## config.mk

```make
export PLATFORM = asap7
export DESIGN_NAME = vreg_wb_queue
export DESIGN_NICKNAME = d
export VERILOG_FILES = /design/src/rtl/vreg_wb_queue.sv
export SDC_FILE = /design/constraint.sdc
export NUM_CORES = 2
export LEC_CHECK = 0
export ABC_AREA = 1
export BUFFER_PORTS_ARGS = -buffer_cell BUFx2_ASAP7_75t_R
export CAP_MARGIN = 20
export CORE_MARGIN = 0.5
export CORE_UTILIZATION = 55
export CORNER = BC
export CTS_BUF_LIST = BUFx4_ASAP7_75t_R
export CTS_CLUSTER_SIZE = 40
export DETAILED_ROUTE_END_ITERATION = 16
export GPL_TIMING_DRIVEN = 0
export PLACE_DENSITY = 0.82
export SETUP_SLACK_MARGIN = 5.0
export SYNTH_ARGS = -nofsm -noshare
export SYNTH_HDL_FRONTEND = slang
export SYNTH_SLANG_ARGS = --single-unit
```

## constraint.sdc

```tcl
# times in ps, capacitances in fF
create_clock -name CLK -period 285 [get_ports CLK]
set_clock_uncertainty 10 [all_clocks]
set_input_delay 57 -clock CLK [delete_from_list [all_inputs] [get_ports CLK]]
set_output_delay 57 -clock CLK [all_outputs]
set_load 2 [all_outputs]
```

## src/rtl/vreg_wb_queue.sv

```systemverilog
// Write-back queue in front of the vector register file write port.
// Two producers (vector ALU, vector load unit) are arbitrated round-robin
// into a DEPTH-entry FIFO; the head is presented to the register file and
// each accepted write is followed one cycle later by a commit pulse.
module vreg_wb_queue #(
   parameter int LANES     = 32,
   parameter int ELEM_W    = 16,
   parameter int REG_IDX_W = 5,
   parameter int DEPTH     = 4
) (
   input  logic                       CLK,
   input  logic                       nRST,
   input  logic                       alu_valid,
   output logic                       alu_ready,
   input  logic [REG_IDX_W-1:0]       alu_vd,
   input  logic [LANES*ELEM_W-1:0]    alu_data,
   input  logic [LANES-1:0]           alu_mask,
   input  logic                       ld_valid,
   output logic                       ld_ready,
   input  logic [REG_IDX_W-1:0]       ld_vd,
   input  logic [LANES*ELEM_W-1:0]    ld_data,
   input  logic [LANES-1:0]           ld_mask,
   output logic                       wr_valid,
   input  logic                       wr_ready,
   output logic [REG_IDX_W-1:0]       wr_vd,
   output logic [LANES*ELEM_W-1:0]    wr_data,
   output logic [LANES-1:0]           wr_mask,
   output logic                       done_valid,
   output logic [REG_IDX_W-1:0]       done_vd,
   output logic [$clog2(DEPTH):0]     count
);

   localparam int PTR_W  = $clog2(DEPTH);
   localparam int CNT_W  = PTR_W + 1;
   localparam int DATA_W = LANES * ELEM_W;

   typedef enum logic {SRC_ALU = 1'b0, SRC_LD = 1'b1} src_e;

   logic [REG_IDX_W-1:0] mem_vd   [DEPTH];
   logic [DATA_W-1:0]    mem_data [DEPTH];
   logic [LANES-1:0]     mem_mask [DEPTH];

   logic [PTR_W-1:0]     head_ptr;
   logic [PTR_W-1:0]     tail_ptr;
   src_e                 rr_last;

   logic                 full;
   logic                 grant_alu;
   logic                 grant_ld;
   logic                 alu_fire;
   logic                 ld_fire;
   logic                 push;
   logic                 pop;
   logic [REG_IDX_W-1:0] in_vd;
   logic [DATA_W-1:0]    in_data;
   logic [LANES-1:0]     in_mask;

   // A source is granted unless the other one is competing and has priority;
   // with no requester both readies sit high, and wr_ready never feeds ready.
   always_comb begin
      full      = (count == CNT_W'(DEPTH));
      grant_alu = !ld_valid  || (alu_valid && rr_last == SRC_LD);
      grant_ld  = !alu_valid || (ld_valid  && rr_last == SRC_ALU);
      alu_ready = !full && grant_alu;
      ld_ready  = !full && grant_ld;
      alu_fire  = alu_valid && alu_ready;
      ld_fire   = ld_valid  && ld_ready;
      push      = alu_fire || ld_fire;
      in_vd     = alu_fire ? alu_vd   : ld_vd;
      in_data   = alu_fire ? alu_data : ld_data;
      in_mask   = alu_fire ? alu_mask : ld_mask;
      wr_valid  = (count != '0);
      wr_vd     = mem_vd[head_ptr];
      wr_data   = mem_data[head_ptr];
      wr_mask   = mem_mask[head_ptr];
      pop       = wr_valid && wr_ready;
   end

   // Entry storage; cleared on reset so the idle head reads as zero.
   always_ff @(posedge CLK or negedge nRST) begin
      if (!nRST) begin
         for (int i = 0; i < DEPTH; i++) begin
            mem_vd[i]   <= '0;
            mem_data[i] <= '0;
            mem_mask[i] <= '0;
         end
      end else if (push) begin
         mem_vd[tail_ptr]   <= in_vd;
         mem_data[tail_ptr] <= in_data;
         mem_mask[tail_ptr] <= in_mask;
      end
   end

   // Pointers, occupancy and round-robin history.
   always_ff @(posedge CLK or negedge nRST) begin
      if (!nRST) begin
         head_ptr <= '0;
         tail_ptr <= '0;
         count    <= '0;
         rr_last  <= SRC_LD;
      end else begin
         if (push) begin
            tail_ptr <= tail_ptr + PTR_W'(1);
            rr_last  <= alu_fire ? SRC_ALU : SRC_LD;
         end
         if (pop)
            head_ptr <= head_ptr + PTR_W'(1);
         case ({push, pop})
            2'b10:   count <= count + CNT_W'(1);
            2'b01:   count <= count - CNT_W'(1);
            default: count <= count;
         endcase
      end
   end

   // Commit pulse one cycle after each accepted register-file write.
   always_ff @(posedge CLK or negedge nRST) begin
      if (!nRST) begin
         done_valid <= 1'b0;
         done_vd    <= '0;
      end else begin
         done_valid <= pop;
         if (pop)
            done_vd <= wr_vd;
      end
   end

endmodule

```

==> impl_results.md <==
- Critical path depth in cells: 8
- # clock sinks: roughly 2.2k
- Crit-path cells: BUFx6f > BUFx3 > BUFx3 > BUFx2 > AO21x1 > AO21x1 > NAND2x1 > BUFx3
- Root Buffer Master: BUFx4
- Top post-synthesis cells by area: DFFASRHQNx1 44%, OAI21x1 17%, AO21x1 10%, AOI21x1 6.8%, OA21x2 5.9%
- Worst-Skew Late Latency: roughly 130 ps
- Drt wl/cell: ~3.8 um
- H-tree depth: 5
- Hold wc startpoint: ld_data[402]
- Starting Density: a little under three fifths
- RD Place Congestion: approximately 0.64
- Final core utilization: between 70 and 80%
- DRT iter0 DRCs: approximately 6.5k
- Gr usage total: between 20% and 30%
- Crit Path Class: flop to output pin
- Clk buf depth: 4
- Worst path max stage delay: around 43 ps
- Post-synthesis sequential area ratio: a little over two fifths
- Synthesized area per cell: around 0.14 um2
- Via Count: roughly 220k
- CP Data Arrival Time: 376 ps
- Grt total ovfl: 0
- Reg2Reg Depth: 6
- Setup crit start kind: flop
- Yosys top cell by area: DFFASRHQNx1
- Measured slew at the worst slew-check pin: about 380 ps
- Residual DRC: 0
- Vias in the first global route: 165k
- Status: complete, but fails checks
- RSZ-0062 raised after global routing: yes
- Diodes inserted: 0
- YS warnings: 1
- Lkg Pwr: 1270 nW
- Final Hold Vio Count: 0
- Worst slew margin: -19.8%
- Core ar.: 0.00345 mm2
- Most used cell, CP: BUFx3
- Max-Cap Viols: 0
- Min-Delay Path Class: primary input to flop
- Fin crit period: roughly 440 ps
- Buffers and inverters on the worst path: 5
- Register-to-register setup slack: -69 ps
- Worst Setup EP: wr_data[134]
- Dpl hpwl: between 40 and 50 mm
- Share of cells above drive strength 1: 44.9%
- I/O Buffers: between 1.5k and 2k
- Vias per cell: 8.74
- Fmax: 2260 MHz
- Area added between synthesis and finish: 40.6%
- Endpoints failing setup: roughly 3.3k
- CTS tree: done
- Endpoint class of the critical path: output pin
- Worst r2r src: tail_ptr[0]$_DFFE_PN0P_
- PD cells: 34800 mW/mm2
- Dpl ws: -131 ps
- Critical path required time: 218 ps
- Synthesized flop and latch total: 2210
- Yosys top cell area share: 43.9%
- Worst setup path startpoint: head_ptr[1]$_DFFE_PN0P_
- Total CTS buffers: ~380
- CP max-delay cell: DFFASRHQNx1
- Final Cycle Share: 156%
- Worst-path clk slew: ~15 ps
- Crit path max fanout: 10
- Die area: 0.00359 mm2
- Max rail drop VDD: roughly 14000 uV
- Height of the die: around 60 um
- Antenna-violating nets left: 0
- DRT Wirelength: around 93 mm
- Final nets: about 25k
- Largest net degree at the start of global routing: 128
- # rows: approximately 220
- Die W: 59.9 um
- Worst R2R End: mem_data[968]$_DFFE_PN0P_
- Distinct cells, synth: 22
- Failing checks: max-slew violations, negative setup slack
- Post-synthesis cell area: around 0.0019 mm2
- Fin worst setup slack: -158 ps
- Max Slew Vio Count: slightly above 80
- Global-route wire length before repair: ~110 mm
- I/O pin count: between 1.5k and 2k
- Final Power: 93.3 mW
- Pre-antenna DRT Iters: 8
- Mapped Cells: 13.5k
- Top delay family on crit path: buffers and inverters
==> metal layers <==
layer  global-route usage (%)  wire length [um]  vias to the layer above
M3                       46.9             41900                    35688
M7                       1.42               563                        -
M1                          -                 -                    63913
M2                       45.4             17300                   103606
M4                       13.3             19400                    11439
M6                      0.784               746                      269
M5                       13.1             13500                     1107
==> Yosys cell counts (all sizes together) <==
library cell and number:
NAND2 558, DFFASRHQN 2210, BUF 1281, XOR2 5, OAI22 5, AO21 2186, TIEHI 1, NOR2 32
NAND3 549, AND2 2, OA21 1094, INV 1676, AOI21 1112, OAI21 2748
==> worst min-delay path by stage <==
stage / endpoint / slack, ps / depth (start not counted)
2_1_floorplan: rr_last$_DFFE_PN1P_ / 21 / 0
3_3_place_gp: mem_vd[4]$_DFFE_PN0P_ / 34 / 3
3_5_place_dp: mem_vd[3]$_DFFE_PN0P_ / 35 / 3
4_1_cts: mem_data[1339]$_DFFE_PN0P_ / -62 / 3
5_1_grt: mem_data[914]$_DFFE_PN0P_ / -1 / 8
6_report: mem_data[914]$_DFFE_PN0P_ / 8 / 8
==> flip-flops by register name (all words and copies together) (netlist names) <==
register / count
mem_mask: 128
done_valid: 1
mem_data: 2048
head_ptr: 2
mem_vd: 20
tail_ptr: 2
count: 3
rr_last: 1
done_vd: 5
==> what timing repair did <==
action,in CTS,in global routing
pin swaps,41,25
cloned,21,33
endpoints found under the setup margin,2651,4125
hold buffers,3733,2299
gates resized for setup,448,103
endpoints found under the hold margin,2613,1442
setup buffers,20,14
==> worst register-to-register path: stages (launching register included) <==
cell and delay (ps):
DFFASRHQNx1 55, NAND2x1 51, NOR2x1 65, BUFx2 52, BUFx3 38, BUFx2 42, AOI21x1 24
==> power breakdown <==
group	switching [mW]	internal (mW)	leakage, nW	total [mW]
combinational	36.8	22.6	961	59.4
clock	4.96	4.64	44.3	9.61
sequential	3.91	20.4	265	24.3
total	45.7	47.6	1270	93.3
==> metrics by stage <==
stage	std cells	instance area [um2]	hold slack, ps	TNS, ps
6_report	24728	2680	7.67	-179812
5_1_grt	24728	2680	-1.21	-179668
4_1_cts	22389	2500	-62.5	-144687
3_5_place_dp	18006	2150	34.6	-152519
3_3_place_gp	17984	2140	34.3	-5957700
2_1_floorplan	15668	2000	21.2	0
==> cells in the final DEF, fill, tap and decap left out, types with 2 or more instances in the layout <==
| cell | instances |
|---|---|
| BUFx8 | 3 |
| NAND3x1 | 549 |
| TIEHIx1 | 2210 |
| OAI21x1 | 2748 |
| BUFx3 | 357 |
| BUFx16f | 28 |
| NOR2x1 | 32 |
| AO21x1 | 2184 |
| OA21x2 | 1094 |
| BUFx6f | 75 |
| XOR2x2 | 5 |
| BUFx4 | 560 |
| INVx5 | 2 |
| NAND2x2 | 14 |
| BUFx24 | 13 |
| INVx2 | 47 |
| BUFx2 | 8472 |
| AO21x2 | 2 |
| BUFx12f | 61 |
| NAND2x1 | 544 |
| OAI22x1 | 5 |
| INVx3 | 8 |
| BUFx10 | 3 |
| INVx4 | 9 |
| DFFASRHQNx1 | 2210 |
| BUFx4f | 60 |
| INVx1 | 1666 |
| AOI21x1 | 1112 |
==> kinds of logic after synthesis <==
logic type,share of synthesized area (%)
other,0.00229
xor gates and xnor gates,0.0421
DFF,43.9
and+or+nand+nor,7.34
AOI/OAI and AO/OA,39.5
buffers and inverters,9.16
==> area by class of cell <==
class,instances,area [um2]
buffer,1281,112
inverter,1676,73.6
clock buffer,553,56.4
clock inverter,56,3.63
tap,653,19.0
tie,2210,96.7
multi-input combinational,8291,895
sequential,2210,838
fill,10943,764
timing repair buffer,7798,587
No activity file was read; power rests on OpenSTA's default activity.
